--- config.mk ---
export PLATFORM = ihp-sg13g2
export DESIGN_NAME = axi_lite_reg_slave_v2_flat
export DESIGN_NICKNAME = d
export VERILOG_FILES = /design/src/rtl/axi_lite_reg_slave_v2_pkg.sv /design/src/rtl/axi_lite_reg_slave_v2_if.sv /design/src/rtl/axi_lite_reg_slave_v2_hold_slot.sv /design/src/rtl/axi_lite_reg_slave_v2.sv /design/src/flat_wrapper.sv
export SDC_FILE = /design/constraint.sdc
export NUM_CORES = 1
export LEC_CHECK = 0
export BUFFER_PORTS_ARGS = -buffer_cell sg13g2_buf_2
export CORE_ASPECT_RATIO = 0.7
export CORE_MARGIN = 30
export CORE_UTILIZATION = 46
export CTS_BUF_LIST = sg13g2_buf_4 sg13g2_buf_8
export DETAILED_ROUTE_END_ITERATION = 8
export PLACE_DENSITY = 0.79
export SLEW_MARGIN = 20
export SYNTH_ARGS = -nofsm -noshare
export SYNTH_HDL_FRONTEND = slang
export SYNTH_SLANG_ARGS = --single-unit
export TNS_END_PERCENT = 5
--- constraint.sdc ---
create_clock -name clk -period 2.7 [get_ports clk]
set_input_delay 0 -clock clk [delete_from_list [all_inputs] [get_ports clk]]
set_output_delay 0 -clock clk [all_outputs]
set_load 0.01 [all_outputs]
--- src/rtl/axi_lite_reg_slave_v2_pkg.sv ---
// Shared types and constants for the NPU AXI4-Lite register slave.
package axi_lite_reg_slave_v2_pkg;

    typedef enum logic [1:0] {
        OKAY   = 2'b00,
        EXOKAY = 2'b01,
        SLVERR = 2'b10,
        DECERR = 2'b11
    } axi_resp_t;

    localparam int AXIL_MAX_RD_LATENCY = 4;

    typedef enum logic [1:0] {
        RD_IDLE,
        RD_ISSUE,
        RD_WAIT,
        RD_RESP
    } rd_state_t;

    function automatic axi_resp_t err_to_resp(input logic err);
        return err ? SLVERR : OKAY;
    endfunction

endpackage

--- src/rtl/axi_lite_reg_slave_v2_if.sv ---
// AXI4-Lite bus bundle between the interconnect (master) and the register slave.
interface axi_lite_reg_slave_v2_if #(
    parameter int DATA_WIDTH = 32,
    parameter int ADDR_WIDTH = 32
);
    logic [ADDR_WIDTH-1:0]   awaddr;
    logic                    awvalid;
    logic                    awready;
    logic [DATA_WIDTH-1:0]   wdata;
    logic [DATA_WIDTH/8-1:0] wstrb;
    logic                    wvalid;
    logic                    wready;
    logic [1:0]              bresp;
    logic                    bvalid;
    logic                    bready;
    logic [ADDR_WIDTH-1:0]   araddr;
    logic                    arvalid;
    logic                    arready;
    logic [DATA_WIDTH-1:0]   rdata;
    logic [1:0]              rresp;
    logic                    rvalid;
    logic                    rready;

    modport master (
        output awaddr, awvalid, wdata, wstrb, wvalid, bready, araddr, arvalid, rready,
        input  awready, wready, bresp, bvalid, arready, rdata, rresp, rvalid
    );

    modport slave (
        input  awaddr, awvalid, wdata, wstrb, wvalid, bready, araddr, arvalid, rready,
        output awready, wready, bresp, bvalid, arready, rdata, rresp, rvalid
    );
endinterface

--- src/rtl/axi_lite_reg_slave_v2_hold_slot.sv ---
// One-entry holding slot: captures a payload on handshake and stays full until cleared.
module axil_hold_slot #(
    parameter int WIDTH = 32
) (
    input  logic             clk,
    input  logic             rst,
    input  logic             valid_i,
    input  logic             clr_i,
    input  logic [WIDTH-1:0] data_i,
    output logic             ready_o,
    output logic             full_o,
    output logic [WIDTH-1:0] data_o
);
    logic             full_q, full_d;
    logic             ready_q;
    logic [WIDTH-1:0] data_q;
    logic             take;

    assign take = valid_i & ready_q;

    always_comb begin
        full_d = full_q;
        if (clr_i) full_d = 1'b0;
        if (take)  full_d = 1'b1;
    end

    // Ready is registered so it stays low throughout reset and rises one edge later.
    always_ff @(posedge clk or posedge rst) begin
        if (rst) begin
            full_q  <= 1'b0;
            ready_q <= 1'b0;
            data_q  <= '0;
        end else begin
            full_q  <= full_d;
            ready_q <= ~full_d;
            if (take) data_q <= data_i;
        end
    end

    assign ready_o = ready_q;
    assign full_o  = full_q;
    assign data_o  = data_q;
endmodule

--- src/rtl/axi_lite_reg_slave_v2.sv ---
// AXI4-Lite register slave: decodes AXI-Lite reads/writes into single-cycle register-file strobes.
module axi_lite_reg_slave_v2
    import axi_lite_reg_slave_v2_pkg::*;
#(
    parameter int                    DATA_WIDTH = 32,
    parameter int                    ADDR_WIDTH = 32,
    parameter int                    NUM_REGS   = 64,
    parameter logic [ADDR_WIDTH-1:0] BASE_ADDR  = '0,
    parameter int                    RD_LATENCY = 1
) (
    input  logic                        clk,
    input  logic                        rst,
    axi_lite_reg_slave_v2_if.slave      s_axil,
    output logic                        reg_wr_en,
    output logic [$clog2(NUM_REGS)-1:0] reg_wr_addr,
    output logic [DATA_WIDTH-1:0]       reg_wr_data,
    output logic [DATA_WIDTH/8-1:0]     reg_wr_strb,
    input  logic                        reg_wr_err,
    output logic                        reg_rd_en,
    output logic [$clog2(NUM_REGS)-1:0] reg_rd_addr,
    input  logic [DATA_WIDTH-1:0]       reg_rd_data,
    input  logic                        reg_rd_err
);
    localparam int STRB_W = DATA_WIDTH / 8;
    localparam int AL     = $clog2(STRB_W);
    localparam int IDX_W  = $clog2(NUM_REGS);
    localparam int CNT_W  = $clog2(AXIL_MAX_RD_LATENCY);
    localparam logic [ADDR_WIDTH-1:0] WINDOW = ADDR_WIDTH'(NUM_REGS * STRB_W);

    // Offset is taken at bus width; addresses below the base are rejected explicitly.
    function automatic logic addr_ok(input logic [ADDR_WIDTH-1:0] a);
        logic [ADDR_WIDTH-1:0] off;
        off = a - BASE_ADDR;
        return (a >= BASE_ADDR) && (off < WINDOW) && (a[AL-1:0] == '0);
    endfunction

    logic                     aw_full, w_full;
    logic [ADDR_WIDTH-1:0]    aw_addr;
    logic [DATA_WIDTH+STRB_W-1:0] w_payload;
    logic [STRB_W-1:0]        wr_strb;
    logic                     wr_issue, wr_dec_ok;
    logic                     bvalid_q, bvalid_d;
    axi_resp_t                bresp_q, bresp_d;

    assign wr_issue  = aw_full & w_full & ~bvalid_q;
    assign wr_dec_ok = addr_ok(aw_addr);
    assign wr_strb   = w_payload[DATA_WIDTH +: STRB_W];

    axil_hold_slot #(.WIDTH(ADDR_WIDTH)) u_aw_slot (
        .clk(clk), .rst(rst), .valid_i(s_axil.awvalid), .clr_i(wr_issue),
        .data_i(s_axil.awaddr), .ready_o(s_axil.awready), .full_o(aw_full), .data_o(aw_addr)
    );

    axil_hold_slot #(.WIDTH(DATA_WIDTH + STRB_W)) u_w_slot (
        .clk(clk), .rst(rst), .valid_i(s_axil.wvalid), .clr_i(wr_issue),
        .data_i({s_axil.wstrb, s_axil.wdata}), .ready_o(s_axil.wready), .full_o(w_full),
        .data_o(w_payload)
    );

    assign reg_wr_en   = wr_issue & wr_dec_ok & (wr_strb != '0);
    assign reg_wr_addr = aw_addr[IDX_W+AL-1:AL];
    assign reg_wr_data = w_payload[DATA_WIDTH-1:0];
    assign reg_wr_strb = wr_strb;

    always_comb begin
        bvalid_d = bvalid_q;
        bresp_d  = bresp_q;
        if (wr_issue) begin
            bvalid_d = 1'b1;
            if (!wr_dec_ok)           bresp_d = SLVERR;
            else if (wr_strb == '0)   bresp_d = OKAY;
            else                      bresp_d = err_to_resp(reg_wr_err);
        end else if (bvalid_q && s_axil.bready) begin
            bvalid_d = 1'b0;
        end
    end

    rd_state_t             rd_state_q, rd_state_d;
    logic [CNT_W-1:0]      rd_cnt_q, rd_cnt_d;
    logic [ADDR_WIDTH-1:0] ar_addr_q, ar_addr_d;
    logic [DATA_WIDTH-1:0] rdata_q, rdata_d;
    axi_resp_t             rresp_q, rresp_d;
    logic                  arready_q;
    logic                  rd_dec_ok;

    assign rd_dec_ok = addr_ok(ar_addr_q);

    always_comb begin
        rd_state_d = rd_state_q;
        rd_cnt_d   = rd_cnt_q;
        ar_addr_d  = ar_addr_q;
        rdata_d    = rdata_q;
        rresp_d    = rresp_q;
        reg_rd_en  = 1'b0;
        case (rd_state_q)
            RD_IDLE: begin
                if (s_axil.arvalid && arready_q) begin
                    ar_addr_d  = s_axil.araddr;
                    rd_state_d = RD_ISSUE;
                end
            end
            RD_ISSUE: begin
                if (rd_dec_ok) begin
                    reg_rd_en  = 1'b1;
                    rd_cnt_d   = CNT_W'(RD_LATENCY - 1);
                    rd_state_d = RD_WAIT;
                end else begin
                    rdata_d    = '0;
                    rresp_d    = SLVERR;
                    rd_state_d = RD_RESP;
                end
            end
            RD_WAIT: begin
                if (rd_cnt_q == '0) begin
                    rdata_d    = reg_rd_data;
                    rresp_d    = err_to_resp(reg_rd_err);
                    rd_state_d = RD_RESP;
                end else begin
                    rd_cnt_d = rd_cnt_q - 1'b1;
                end
            end
            RD_RESP: begin
                if (s_axil.rready) rd_state_d = RD_IDLE;
            end
            default: rd_state_d = RD_IDLE;
        endcase
    end

    always_ff @(posedge clk or posedge rst) begin
        if (rst) begin
            bvalid_q   <= 1'b0;
            bresp_q    <= OKAY;
            rd_state_q <= RD_IDLE;
            rd_cnt_q   <= '0;
            ar_addr_q  <= '0;
            rdata_q    <= '0;
            rresp_q    <= OKAY;
            arready_q  <= 1'b0;
        end else begin
            bvalid_q   <= bvalid_d;
            bresp_q    <= bresp_d;
            rd_state_q <= rd_state_d;
            rd_cnt_q   <= rd_cnt_d;
            ar_addr_q  <= ar_addr_d;
            rdata_q    <= rdata_d;
            rresp_q    <= rresp_d;
            arready_q  <= (rd_state_d == RD_IDLE);
        end
    end

    assign reg_rd_addr    = ar_addr_q[IDX_W+AL-1:AL];
    assign s_axil.arready = arready_q;
    assign s_axil.rvalid  = (rd_state_q == RD_RESP);
    assign s_axil.rdata   = rdata_q;
    assign s_axil.rresp   = rresp_q;
    assign s_axil.bvalid  = bvalid_q;
    assign s_axil.bresp   = bresp_q;
endmodule

--- src/flat_wrapper.sv ---
// flat-port wrapper written by rule: the top's interface ports become plain ports
module axi_lite_reg_slave_v2_flat import axi_lite_reg_slave_v2_pkg::*;
#(
    parameter int                    DATA_WIDTH = 32,
    parameter int                    ADDR_WIDTH = 32,
    parameter int                    NUM_REGS   = 64,
    parameter logic [ADDR_WIDTH-1:0] BASE_ADDR  = '0,
    parameter int                    RD_LATENCY = 1
)
  (clk, rst, reg_wr_en, reg_wr_addr, reg_wr_data, reg_wr_strb, reg_wr_err, reg_rd_en, reg_rd_addr, reg_rd_data, reg_rd_err, s_axil_awaddr, s_axil_awvalid, s_axil_wdata, s_axil_wstrb, s_axil_wvalid, s_axil_bready, s_axil_araddr, s_axil_arvalid, s_axil_rready, s_axil_awready, s_axil_wready, s_axil_bresp, s_axil_bvalid, s_axil_arready, s_axil_rdata, s_axil_rresp, s_axil_rvalid);
  axi_lite_reg_slave_v2_if #(.DATA_WIDTH(DATA_WIDTH), .ADDR_WIDTH(ADDR_WIDTH)) s_axil_i ();
  input  logic clk;
  input  logic rst;
  output logic reg_wr_en;
  output logic [$clog2(NUM_REGS)-1:0] reg_wr_addr;
  output logic [DATA_WIDTH-1:0] reg_wr_data;
  output logic [DATA_WIDTH/8-1:0] reg_wr_strb;
  input  logic reg_wr_err;
  output logic reg_rd_en;
  output logic [$clog2(NUM_REGS)-1:0] reg_rd_addr;
  input  logic [DATA_WIDTH-1:0] reg_rd_data;
  input  logic reg_rd_err;
  input wire logic [$bits(s_axil_i.awaddr)-1:0] s_axil_awaddr;
  input wire logic [$bits(s_axil_i.awvalid)-1:0] s_axil_awvalid;
  input wire logic [$bits(s_axil_i.wdata)-1:0] s_axil_wdata;
  input wire logic [$bits(s_axil_i.wstrb)-1:0] s_axil_wstrb;
  input wire logic [$bits(s_axil_i.wvalid)-1:0] s_axil_wvalid;
  input wire logic [$bits(s_axil_i.bready)-1:0] s_axil_bready;
  input wire logic [$bits(s_axil_i.araddr)-1:0] s_axil_araddr;
  input wire logic [$bits(s_axil_i.arvalid)-1:0] s_axil_arvalid;
  input wire logic [$bits(s_axil_i.rready)-1:0] s_axil_rready;
  output wire logic [$bits(s_axil_i.awready)-1:0] s_axil_awready;
  output wire logic [$bits(s_axil_i.wready)-1:0] s_axil_wready;
  output wire logic [$bits(s_axil_i.bresp)-1:0] s_axil_bresp;
  output wire logic [$bits(s_axil_i.bvalid)-1:0] s_axil_bvalid;
  output wire logic [$bits(s_axil_i.arready)-1:0] s_axil_arready;
  output wire logic [$bits(s_axil_i.rdata)-1:0] s_axil_rdata;
  output wire logic [$bits(s_axil_i.rresp)-1:0] s_axil_rresp;
  output wire logic [$bits(s_axil_i.rvalid)-1:0] s_axil_rvalid;
  assign s_axil_i.awaddr = s_axil_awaddr;
  assign s_axil_i.awvalid = s_axil_awvalid;
  assign s_axil_i.wdata = s_axil_wdata;
  assign s_axil_i.wstrb = s_axil_wstrb;
  assign s_axil_i.wvalid = s_axil_wvalid;
  assign s_axil_i.bready = s_axil_bready;
  assign s_axil_i.araddr = s_axil_araddr;
  assign s_axil_i.arvalid = s_axil_arvalid;
  assign s_axil_i.rready = s_axil_rready;
  assign s_axil_awready = s_axil_i.awready;
  assign s_axil_wready = s_axil_i.wready;
  assign s_axil_bresp = s_axil_i.bresp;
  assign s_axil_bvalid = s_axil_i.bvalid;
  assign s_axil_arready = s_axil_i.arready;
  assign s_axil_rdata = s_axil_i.rdata;
  assign s_axil_rresp = s_axil_i.rresp;
  assign s_axil_rvalid = s_axil_i.rvalid;
  axi_lite_reg_slave_v2 #(.DATA_WIDTH(DATA_WIDTH), .ADDR_WIDTH(ADDR_WIDTH), .NUM_REGS(NUM_REGS), .BASE_ADDR(BASE_ADDR), .RD_LATENCY(RD_LATENCY)) u_core (.clk(clk), .rst(rst), .s_axil(s_axil_i), .reg_wr_en(reg_wr_en), .reg_wr_addr(reg_wr_addr), .reg_wr_data(reg_wr_data), .reg_wr_strb(reg_wr_strb), .reg_wr_err(reg_wr_err), .reg_rd_en(reg_rd_en), .reg_rd_addr(reg_rd_addr), .reg_rd_data(reg_rd_data), .reg_rd_err(reg_rd_err));
endmodule
After elaboration in Yosys (flattened, before gate mapping):

Index checks and enable logic that the tools add are counted.

* eq/ne operators: 7
* shift operators: 0
* div/mod/pow operators: 0
* muxes and demuxes: 26
* magnitude comparators: 2
* bitwise logic cells: 9
* $mul: 0
* $add $sub $neg: 1
* reduce and logical (&&, ||, !) cells: 16

Operator list (count)
* $lt A32 B9 Y1 const B: 2
* $mux W32: 2
* $pmux W32 S2: 1
* $mux W2: 11
* $logic_not A2 Y1: 5
* $mux W1: 9
* $pmux W2 S2: 2
* $pmux W2 S4: 1
* $and A1 B1 Y1: 6
* $reduce_and A3 Y1: 2
* $eq A2 B2 Y1 const B: 2
* $logic_and A1 B1 Y1: 4
* $logic_not A4 Y1: 1
* $ne A2 B1 Y1 const B: 2
* $ne A2 B2 Y1 const B: 2
* $reduce_bool A2 Y1: 2
* $reduce_bool A4 Y1: 1
* $not A1 Y1: 3
* $eq A2 B1 Y1 const B: 1
* $reduce_and A2 Y1: 1
* $sub A2 B1 Y2 const B: 1

* bits in read-only memories: 0
* bits of input ports: 141
* output and inout bits: 91
* memories: 0
* register bits after elaboration: 146
* memory bits (writable): 0
* logic and storage cells: 75
* latch bits: 0

Longest topological paths before layout:

Gate-level depths: netlist of the first run.

* word-level depth: 5
* gate-level depth with buffers: 7
* gate-level depth less buffers: 4

Cells and area by module:

A second synthesis of the first run with hierarchy kept.

* cells, all modules: 400
* area, all modules: 10868.1 µm²

Modules (own cells, without submodules)
* axi_lite_reg_slave_v2: seq. area each 3527.2 µm², times used 1, cells an instance 241, area each 5764.3 µm²
* axil_hold_slot (u_core.u_w_slot): seq. area each 1861.6 µm², times used 1, cells an instance 84, area each 2734.3 µm²
* axil_hold_slot (u_core.u_aw_slot): seq. area each 1665.6 µm², times used 1, cells an instance 75, area each 2369.6 µm²

Worst setup path after synthesis of the first run:

No wires, ideal clock.

* path type: register to register
* start point: reg u_core.rd_state_q[1]
* end point: reg u_core.rdata_q[19], in the netlist u_core.s_axil.rdata[19]
* setup time: 0.122 ns
* period minus slack after synthesis: 1.018 ns
* cell stages (with the launch flop): 6
* arrival: 0.897 ns
* setup slack: 1.682 ns
* cells stage by stage: dfrbpq_1 inv_4 nor4_2 buf_8 nand2_2 a21oi_2

* longest elaborated chain between the ends: 3
* elaborated cells between the ends (all ways): 7
* classes of those cells: 4 x eq/ne; 1 x mux; 2 x reduce/logical

RTL lines
* start: declaration: RTL line axi_lite_reg_slave_v2.sv:78 `rd_state_t rd_state_q, rd_state_d;`
* start signal: assignment: RTL line axi_lite_reg_slave_v2.sv:142 `rd_state_q <= rd_state_d;`
* $eq A2 B2 Y1 / $eq A2 B1 Y1 (equally long branches): RTL line axi_lite_reg_slave_v2.sv:95 `case (rd_state_q)`
* $ne A2 B1 Y1 (no line), or another cell as far along
* $reduce_and A3 Y1 (no line)
* end signal: assignment: RTL line axi_lite_reg_slave_v2.sv:145 `rdata_q <= rdata_d;`
* end: declaration: RTL line axi_lite_reg_slave_v2.sv:81 `logic [DATA_WIDTH-1:0] rdata_q, rdata_d;`

Parallel ways exist; a longest one is shown, timed or not.
A chain may end at the register's enable or synchronous reset.

Final worst setup path of the first run:

* start point: reg u_core.rd_state_q[1]
* end point: reg u_core.ar_addr_q[8]

* longest elaborated chain between the ends: 2

RTL lines
* $logic_not A2 Y1: RTL line axi_lite_reg_slave_v2.sv:95
* $reduce_and A2 Y1 (no line)
* end signal: assignment: RTL line axi_lite_reg_slave_v2.sv:144 `ar_addr_q <= ar_addr_d;`
* end: declaration: RTL line axi_lite_reg_slave_v2.sv:80 `logic [ADDR_WIDTH-1:0] ar_addr_q, ar_addr_d;`

No other way between the ends.

==> impl_metrics.tcl, run 1 <==
set metrics [dict create \
    outcome "complete, but fails checks" \
    violations "max-fanout violations" \
    synth_most_common_cell "dfrbpq_1" \
    post-route-drc-count 0 \
    synth_commonest_cells "dfrbpq_1, mux2_1, nand2_1, buf_1, o21ai_1" \
    max_cap_viol_count 0 \
    min_period_ns 1.544 \
    synth_top_area_cell "dfrbpq_1" \
    grt_max_degree 17 \
    cts_tree "done" \
    yosysWarnings 1 \
    pin_count 232 \
    rr_endpoint "u_core.ar_addr_q[8]" \
    required_ns 2.87 \
    min_path_cells 3 \
    cts_sinks 144 \
    root_buffer "buf_8" \
    fillers 874 \
    finalSetupViolations 0 \
    cp-start-kind "flop" \
    worstSkewPairLatency_ns 0.30 \
    grt_use_total 0.09076 \
    routabilityCongestion 0.5941 \
    rr_worst_depth 6 \
    drive_gt1_frac 0.3389 \
    critPathBufInv 3 \
    worst_pin_slew_ns 0.3755 \
    syn_area_per_cell_um2 24.27 \
    drv_fanout 1 \
    synthFlopType "dfrbpq_1" \
    portBuffers 229 \
    min_to "u_core.s_axil.arready" \
    dpl.hpwl_um 21990 \
    postRouteAntennaNets 0 \
    clk_pin_slew_ns 0.03 \
    cts_setup_buffers 0 \
    relSlewSlack 0.8502 \
    rows 33 \
    crit_family "buffers and inverters" \
    power.total_mw 8.685 \
    syn_inst 443 \
    rsz0062_at_grt "false" \
    cts_resized 0 \
    syn_area_um2 10750 \
    dieArea_um2 45610 \
    nNetsFinal 1021 \
    via_per_inst 5.735 \
    clock_skew_ns 0.006183 \
    h-tree-depth 5 \
    core-area_um2 22750 \
    fin_crit_sh 0.5719 \
    path_max_fanout 8 \
    wirelength_um 31600 \
    reg2reg_slack_ns 1.16 \
    grt_pass1_vias 5621 \
    worstPathArrival_ns 1.72 \
    synth_seq_cells 144 \
    finalHoldViolCount 0 \
    min-delay-start "s_axil_arvalid" \
    cpMaxStageDelayCell "and3_1" \
    leakage_nw 577.5 \
    die_h_um 187.9 \
    reg2reg_from "u_core.rd_state_q[1]" \
    drt-wirelength-per-cell_um 35.35 \
    vias 5127 \
    grt_overflow 0 \
    end_kind "flop" \
    crit_chain "nor2_1 -> and3_1 -> buf_1 -> buf_2 -> buf_1 -> mux2_1" \
    grt_pass1_wl_um 46140 \
    diodes 0 \
    ys_seq_area_frac 0.6561 \
    cts_max_path_buffers 3 \
    initial_utilization 0.4726 \
    firstDrtPassIters 4 \
    fin_tns_setup_ns 0 \
    max_stage_delay_ns 0.26 \
    drt_iter0_markers 254 \
    crit_path_frequent_cell "buf_1" \
    fin_cells 894 \
    ir_drop_uv 5729 \
    cts-buffers-inserted 49 \
    synthDominantCellAreaShare 0.6561 \
    tap_cells 0 \
    max_freq_mhz 647.6 \
    areaGrowthSynthToFinish_pct 51.92 \
    maxSlewViolCount 0 \
    die_w_um 242.7 \
    crit_type "flop to flop" \
    placed_cells 693 \
    hp-class "primary input to flop" \
    antenna_found_initial 0 \
    synth_cell_types 29 \
    final_core_util 0.7179 \
    netlist_top_cells_area "dfrbpq_1, mux2_1, nand2_1" \
    p_per_area_nw_per_um2 531.7 \
]
==> worst max path at each step <==
stage / slack, ns / from / end / cells past startpoint
2_1_floorplan: 0.04 / rst / u_core.ar_addr_q[0] / 1
3_3_place_gp: 1.29 / u_core.rd_state_q[1] / u_core.ar_addr_q[1] / 6
3_5_place_dp: 1.17 / u_core.rd_state_q[1] / u_core.ar_addr_q[8] / 6
4_1_cts: 1.16 / u_core.rd_state_q[1] / u_core.ar_addr_q[8] / 6
5_1_grt: 1.05 / u_core.rd_state_q[1] / u_core.ar_addr_q[8] / 6
6_report: 1.16 / u_core.rd_state_q[1] / u_core.ar_addr_q[8] / 6
==> timing repair <==
| item | 4_1_cts | 5_1_grt |
|---|---|---|
| hold buffers | 136 | 0 |
| endpoints found under the hold margin | 138 | 0 |
| endpoints found under the setup margin | 0 | 0 |
==> worst reg2reg max path, stage delays in order, from the launching register on <==
cell	delay (ns)
dfrbpq_1	0.24
nor2_1	0.14
and3_1	0.26
buf_1	0.22
buf_2	0.14
buf_1	0.21
mux2_1	0.22
==> cell type report <==
| type | instances | area [um^2] | area share |
|---|---|---|---|
| Sequential cell | 144 | 7054 | 0.4319 |
| Timing Repair Buffer | 422 | 4714 | 0.2886 |
| Multi-Input combinational cell | 253 | 3260 | 0.1996 |
| Clock buffer | 49 | 1156 | 0.07075 |
| Clock inverter | 16 | 87.09 | 0.005332 |
| Inverter | 8 | 48.99 | 0.002999 |
| Tie cell | 2 | 14.52 | 0.0008886 |
==> power breakdown <==
group	total, mW	switching (mW)	internal, mW
Combinational	2.05	0.970	1.08
Sequential	4.59	0.383	4.20
Clock	2.05	0.707	1.34
Total	8.69	2.06	6.62
==> registers in the layout (all words and copies together) (netlist names) <==
| register | flops |
|---|---|
| u_core.u_w_slot.ready_o | 1 |
| u_core.s_axil.bvalid | 1 |
| u_core.u_aw_slot.data_o | 32 |
| u_core.u_w_slot.data_o | 36 |
| u_core.ar_addr_q | 32 |
| u_core.s_axil.arready | 1 |
| u_core.s_axil.bresp | 1 |
| u_core.u_w_slot.full_o | 1 |
| u_core.s_axil.rdata | 32 |
| u_core.u_aw_slot.full_o | 1 |
| u_core.s_axil.rresp | 1 |
| u_core.u_aw_slot.ready_o | 1 |
| u_core.rd_cnt_q | 2 |
| u_core.rd_state_q | 2 |
==> metal layers <==
metal   wire length, um  global-route usage
Metal5                1                   0
Metal4              593            0.001123
Metal3            12260              0.1264
Metal2            18740              0.2478
==> layout by cell type, fill, tap and decap left out, types with 2 or more instances in the layout <==
cell type / synthesis / routed
nand4_1: 2 / 2
mux2_1: 101 / 101
buf_1: 25 / 56
tielo: 1 / 2
and3_1: 2 / 2
dlygate4sd3_1: 0 / 136
nor3_1: 6 / 6
nor4_2: 4 / 4
nor4_1: 10 / 10
a21oi_1: 5 / 5
or4_1: 2 / 2
and2_1: 2 / 2
dfrbpq_1: 144 / 144
nand3_1: 2 / 2
nand2_1: 62 / 62
o21ai_1: 24 / 24
a21oi_2: 10 / 10
buf_2: 2 / 230
nand2_2: 9 / 9
inv_1: 7 / 23
buf_8: 4 / 49
nor2_1: 6 / 6
==> cells by family (layout without fill, tap and decap cells) <==
family / count (synthesis) / count (layout) / share of synthesized area
flip-flops: 144 / 144 / 0.6561
other: 1 / 2 / 0.0006750
buffers and inverters: 45 / 495 / 0.03999
multiplexers: 101 / 101 / 0.1704
AND/OR/NAND/NOR: 112 / 112 / 0.09382
AO/OA/AOI/OAI: 40 / 40 / 0.03898
==> per-stage QoR <==
step / hold WS (ns) / area [um^2] / setup WS [ns]
2_1_floorplan: 0.07382 / 10760 / 0.03614
3_3_place_gp: 0.1402 / 12870 / 1.289
3_5_place_dp: 0.1624 / 12870 / 1.174
4_1_cts: 0.06917 / 16340 / 1.156
5_1_grt: 0.08963 / 16340 / 1.052
6_report: 0.08916 / 16340 / 1.156
Note: power is estimated with default switching activity, not from simulation.
==> run 2: changes to the inputs <==
--- a/config.mk
+++ b/config.mk
@@ -5,13 +5,14 @@
 export SDC_FILE = /design/constraint.sdc
 export NUM_CORES = 1
 export LEC_CHECK = 0
+export ABC_AREA = 1
 export BUFFER_PORTS_ARGS = -buffer_cell sg13g2_buf_2
 export CORE_ASPECT_RATIO = 0.7
 export CORE_MARGIN = 30
-export CORE_UTILIZATION = 46
+export CORE_UTILIZATION = 52
 export CTS_BUF_LIST = sg13g2_buf_4 sg13g2_buf_8
 export DETAILED_ROUTE_END_ITERATION = 8
-export PLACE_DENSITY = 0.79
+export PLACE_DENSITY = 0.83
 export SLEW_MARGIN = 20
 export SYNTH_ARGS = -nofsm -noshare
 export SYNTH_HDL_FRONTEND = slang
==> constraint.sdc (replaced) <==
create_clock -name clk -period 1.53 [get_ports clk]
set_input_delay 0 -clock clk [delete_from_list [all_inputs] [get_ports clk]]
set_output_delay 0 -clock clk [all_outputs]
set_load 0.01 [all_outputs]
==> impl_metrics.tcl, run 2 <==
set metrics [dict create \
    rsz0062_at_grt "false" \
    finalHoldViolCount 0 \
    synth_compound_gate_area_share 0.01657 \
    yosysWarnings 1 \
    worst_pin_slew_ns 0.2911 \
    dr_wl_metal4_um 1171 \
    metal3RoutedLength_um 13230 \
    dieArea_um2 43830 \
    grt_overflow 0 \
    outcome "complete, but fails checks" \
    cts_resized 0 \
    firstDrtPassIters 4 \
    core-area_um2 21420 \
    fin_crit_sh 0.8970 \
    ys_seq_area_frac 0.6137 \
    diodes 0 \
    postRouteAntennaNets 0 \
    cts_sinks 144 \
    dpl.hpwl_um 22960 \
    cp-start-kind "flop" \
    final_common_cell "buf_2" \
    synth_comb_area_leader "simple AND/OR/NAND/NOR gates" \
    violations "max-fanout violations" \
    ir_drop_uv 10440 \
    min_period_ns 1.372 \
    path_max_fanout 8 \
    tap_cells 0 \
    worstSkewPairLatency_ns 0.30 \
    cts_tree "done" \
    largest_reg_flops 36 \
    synth_top_area_cell "dfrbpq_1" \
    wl_metal2_um 19160 \
    crit_start "u_core.rd_state_q[1]" \
    portBuffers 229 \
    synthFlopType "dfrbpq_1" \
    pin_count 232 \
    initial_utilization 0.5365 \
    die_w_um 237.7 \
    wirelength_um 33570 \
    drt-wirelength-per-cell_um 33.73 \
    grt_pass1_vias 6079 \
    required_ns 1.70 \
    crit_type "flop to flop" \
    synthDominantCellAreaShare 0.6137 \
    synth_xor_area_frac 0 \
    nNetsFinal 1122 \
    max_cap_viol_count 0 \
    netlist_top_cells_area "dfrbpq_1, mux2_1, nand2_2" \
    reg2reg_from "u_core.rd_state_q[1]" \
    cts-buffers-inserted 49 \
    via_per_inst 5.723 \
    leakage_nw 463.4 \
    final_core_util 0.7960 \
    vias 5694 \
    clk_pin_slew_ns 0.03 \
    drt_iter0_markers 308 \
    synth_cell_types 24 \
    synth_seq_cells 144 \
    syn_inst 542 \
    syn_area_per_cell_um2 21.21 \
    max_freq_mhz 728.6 \
    die_h_um 184.4 \
    worstPathArrival_ns 1.55 \
    synth_commonest_cells "dfrbpq_1, mux2_1, nand2_2, nand3_1, nor2_1" \
    areaGrowthSynthToFinish_pct 48.37 \
    relSlewSlack 0.8839 \
    synth-simple-area-share 0.1771 \
    cts_max_path_buffers 3 \
    routabilityCongestion 0.5882 \
    min-delay-start "s_axil_arvalid" \
    p_per_area_nw_per_um2 901.8 \
    synth_most_common_cell "dfrbpq_1" \
    fin_tns_setup_ns 0 \
    root_buffer "buf_8" \
    end_kind "flop" \
    maxSlewViolCount 0 \
    grt_max_degree 17 \
    final_cell_mix "buf_2, dfrbpq_1, dlygate4sd3_1" \
    syn_area_um2 11490 \
    h-tree-depth 5 \
    clock_skew_ns 0.007432 \
    muxShareOfSynthArea 0.1342 \
    grt_pass1_wl_um 49100 \
    grt_use_total 0.1003 \
    antenna_found_initial 0 \
    drive_gt1_frac 0.3709 \
    finalSetupViolations 0 \
    post-route-drc-count 0 \
    hp-class "primary input to flop" \
    drv_fanout 1 \
    rows 32 \
]
run 2: changes by cell type after synthesis, sizes merged, moves of 5 or more:
cell and change:
nand3 +36, nand2 +15, nor2 +39, nor2b +31, inv +22, mux2 -16, o21ai -20, nor4 -11
buf +5
run 2: final timing paths:
kind / slack [ns] / depth (start not counted) / endpoint
setup reg to reg: 0.16 / 9 / u_core.s_axil.rdata[31]
setup / recovery: 0.16 / 9 / u_core.s_axil.rdata[31]
max in group asynchronous: 0.92 / 5 / u_core.u_aw_slot.data_o[30]
hold / removal: 0.03 / 3 / u_core.ar_addr_q[2]
min in group asynchronous: 0.11 / 3 / u_core.ar_addr_q[23]
hold reg to reg: 0.28 / 2 / u_core.ar_addr_q[19]
run 2: kinds of logic after synthesis:
| kind of cell | after synthesis |
|---|---|
| multiplexers | 85 |
| AND/OR/NAND/NOR | 219 |
| other | 1 |
| flip-flops | 144 |
| AO/OA/AOI/OAI | 21 |
| buffers and inverters | 72 |
run 2: final cells by class:
class	count	area, um^2
Timing Repair Buffer	429	4788
Inverter	30	185.1
Sequential cell	144	7054
Clock inverter	16	87.09
Tie cell	2	14.52
Multi-Input combinational cell	325	3769
Clock buffer	49	1156
Fill cell	713	4371
run 2: timing repair:
item                                   CTS  global route
setup buffers                            0             0
endpoints found under the hold margin  137             0
setup endpoints to repair                0             0
hold buffers                           136             0
run 2: per-layer routing:
metal | vias to the layer above | track usage | part of all wire
Metal4 | 0 | 0.004702 | 0.035
Metal3 | 140 | 0.1413 | 0.39
Metal5 | - | 0 | 0
Metal2 | 2779 | 0.2715 | 0.57
Metal1 | 2775 | - | -
run 2: where the power goes:
| part | total [mW] | internal (mW) | switching (mW) |
|---|---|---|---|
| Clock | 3.60 | 2.37 | 1.23 |
| Sequential | 7.90 | 7.29 | 0.606 |
| Combinational | 3.88 | 1.86 | 2.01 |
| Total | 15.4 | 11.5 | 3.85 |
run 2: worst max-delay path, stage by stage (launching register included):
cell      delay [ns]
dfrbpq_1        0.20
inv_2           0.04
nor2_2          0.08
inv_4           0.04
nor2_2          0.07
nand2_1         0.20
nand2_2         0.16
buf_1           0.23
nand2_1         0.15
nand2_1         0.08
run 2: metrics by stage:
stage	hold slack, ns	std cells	instance area (um^2)	setup slack (ns)	power [mW]
CTS	0.006141	995	17050	0.2218	15.23
detailed placement	0.1466	794	13590	0.2499	11.42
finish	0.02770	995	17050	0.1576	15.38
global placement	0.1379	794	13590	0.3195	11.23
floorplan	0.07382	543	11500	0.06794	10.25
global route	0.02211	995	17050	0.05427	16.01
==> run 3: changes to the inputs <==
--- a/config.mk
+++ b/config.mk
@@ -13,6 +13,7 @@
 export CTS_BUF_LIST = sg13g2_buf_4 sg13g2_buf_8
 export DETAILED_ROUTE_END_ITERATION = 8
 export PLACE_DENSITY = 0.83
+export REMOVE_ABC_BUFFERS = 1
 export SLEW_MARGIN = 20
 export SYNTH_ARGS = -nofsm -noshare
 export SYNTH_HDL_FRONTEND = slang
==> impl_metrics.tcl, run 3 (same netlist as run 2, synthesis figures left out) <==
set metrics [dict create \
    outcome "complete, but fails checks" \
    violations "max-fanout violations" \
    areaGrowthSynthToFinish_pct 48.33 \
    drt-wirelength-per-cell_um 34.24 \
    core-area_um2 21420 \
    min_period_ns 1.318 \
    worstSkewPairLatency_ns 0.30 \
    maxSlewViolCount 0 \
    initial_utilization 0.5365 \
    portBuffers 229 \
    grt_max_degree 17 \
    diodes 0 \
    cts-buffers-inserted 49 \
    cts_max_path_buffers 3 \
    max_cap_viol_count 0 \
    required_ns 1.70 \
    drt_iter0_markers 349 \
    max_freq_mhz 758.5 \
    finalHoldViolCount 0 \
    fin_cells 995 \
    grt_pass1_vias 6091 \
    worstPathArrival_ns 1.49 \
    die_h_um 184.4 \
    leakage_nw 467.6 \
    power.total_mw 15.48 \
    p_per_area_nw_per_um2 907.8 \
    post-place-ws_ns 0.2721 \
    firstDrtPassIters 4 \
    hp-class "primary input to flop" \
    die_w_um 237.7 \
    wirelength_um 34070 \
    p_comb_frac 0.254 \
    cts_tree "done" \
    multi_input_comb_area_um2 3769 \
    root_buffer "buf_8" \
    rows 32 \
    cts_sinks 144 \
    placed_cell_area_um2 13570 \
    ff_latch_area_um2 7054 \
    clk_pin_slew_ns 0.03 \
    p_sw_frac 0.2546 \
    h-tree-depth 5 \
    final_cell_mix "buf_2, dfrbpq_1, dlygate4sd3_1" \
    finalSetupViolations 0 \
    final_core_util 0.7958 \
    ir_drop_uv 11790 \
    placed_cells 793 \
    power_switching_mw 3.941 \
    crit_type "flop to flop" \
    fin_crit_sh 0.8616 \
    power_frac_seq 0.511 \
    end_kind "flop" \
    pwr-share-clk 0.236 \
    fin_tns_setup_ns 0 \
    grt_use_total 0.1009 \
    drive_gt1_frac 0.3698 \
    postRouteAntennaNets 0 \
    dieArea_um2 43830 \
    post-route-drc-count 0 \
    largest_reg_flops 36 \
    cp-start-kind "flop" \
    fillers 712 \
    cts_resized 0 \
    tap_cells 0 \
    holdWs_ns 0.06522 \
    final_common_cell "buf_2" \
    fin_area_um2 17050 \
    grt_overflow 0 \
    clock_skew_ns 0.01150 \
    pin_count 232 \
    routabilityCongestion 0.6190 \
    dpl.hpwl_um 22350 \
    via_per_inst 5.755 \
    worst_pin_slew_ns 0.3292 \
    drv_fanout 1 \
    antenna_found_initial 0 \
    relSlewSlack 0.8687 \
    setup_ws_ns 0.2117 \
    nNetsFinal 1122 \
    grt_pass1_wl_um 49620 \
    p_int_mw 11.54 \
    rsz0062_at_grt "false" \
    path_max_fanout 8 \
    vias 5726 \
]
## run 3: cell count changes in the layout (fill, tap and decap cells not counted)
cell           before  now
inv_1              36   37
buf_1              56   55
buf_4               2    0
inv_2               9    8
buf_2             235  237
dlygate4sd3_1     136  137
## run 3: repair_timing
item | 4_1_cts | 5_1_grt
setup buffers | 0 | 0
hold buffers | 137 | 0
hold endpoints to repair | 137 | 0
## run 3: final cells by class
cell class | instances | area share
Tie cell | 2 | 0.0008513
Sequential cell | 144 | 0.4137
Clock buffer | 49 | 0.06779
Multi-Input combinational cell | 325 | 0.2210
Inverter | 30 | 0.01075
Timing Repair Buffer | 429 | 0.2807
Clock inverter | 16 | 0.005108
## run 3: final timing paths
path                                      startpoint                    endpoint  slack, ns  cells past startpoint
max in group asynchronous                        rst  u_core.u_w_slot.data_o[15]       0.86                      5
worst min register to register  u_core.ar_addr_q[15]        u_core.ar_addr_q[15]       0.28                      2
worst max register to register  u_core.ar_addr_q[28]      u_core.s_axil.rdata[4]       0.21                      9
min in group asynchronous                        rst      u_core.s_axil.rdata[1]       0.10                      2
worst max-delay path            u_core.ar_addr_q[28]      u_core.s_axil.rdata[4]       0.21                      9
worst min-delay path                  s_axil_arvalid        u_core.ar_addr_q[26]       0.07                      3
## run 3: power by group through the flow
stage | clock (mW) | sequential, mW | combinational [mW]
2_1_floorplan | 0 | 7.94 | 1.94
3_3_place_gp | 0 | 7.81 | 3.43
3_5_place_dp | 0 | 7.87 | 3.53
4_1_cts | 3.62 | 7.85 | 3.78
5_1_grt | 3.82 | 8.01 | 4.22
6_report | 3.65 | 7.90 | 3.93
## run 3: per-layer routing
| metal | GRT usage | routed length [um] | share of wire | vias up |
|---|---|---|---|---|
| Metal1 | - | - | - | 2784 |
| Metal2 | 0.2599 | 18630 | 0.55 | 2797 |
| Metal3 | 0.1533 | 14460 | 0.42 | 143 |
| Metal4 | 0.003501 | 979 | 0.029 | 2 |
| Metal5 | 0 | 7 | 0.00021 | - |
## run 3: critical path: stages, from the launching register on
cell and delay [ns]:
dfrbpq_1 0.18, nor2_1 0.06, nand2_1 0.08, nor3_2 0.12, nand2_2 0.10, nand2_2 0.10, buf_2 0.14, buf_1 0.20
nand3_1 0.16, nand2_2 0.07
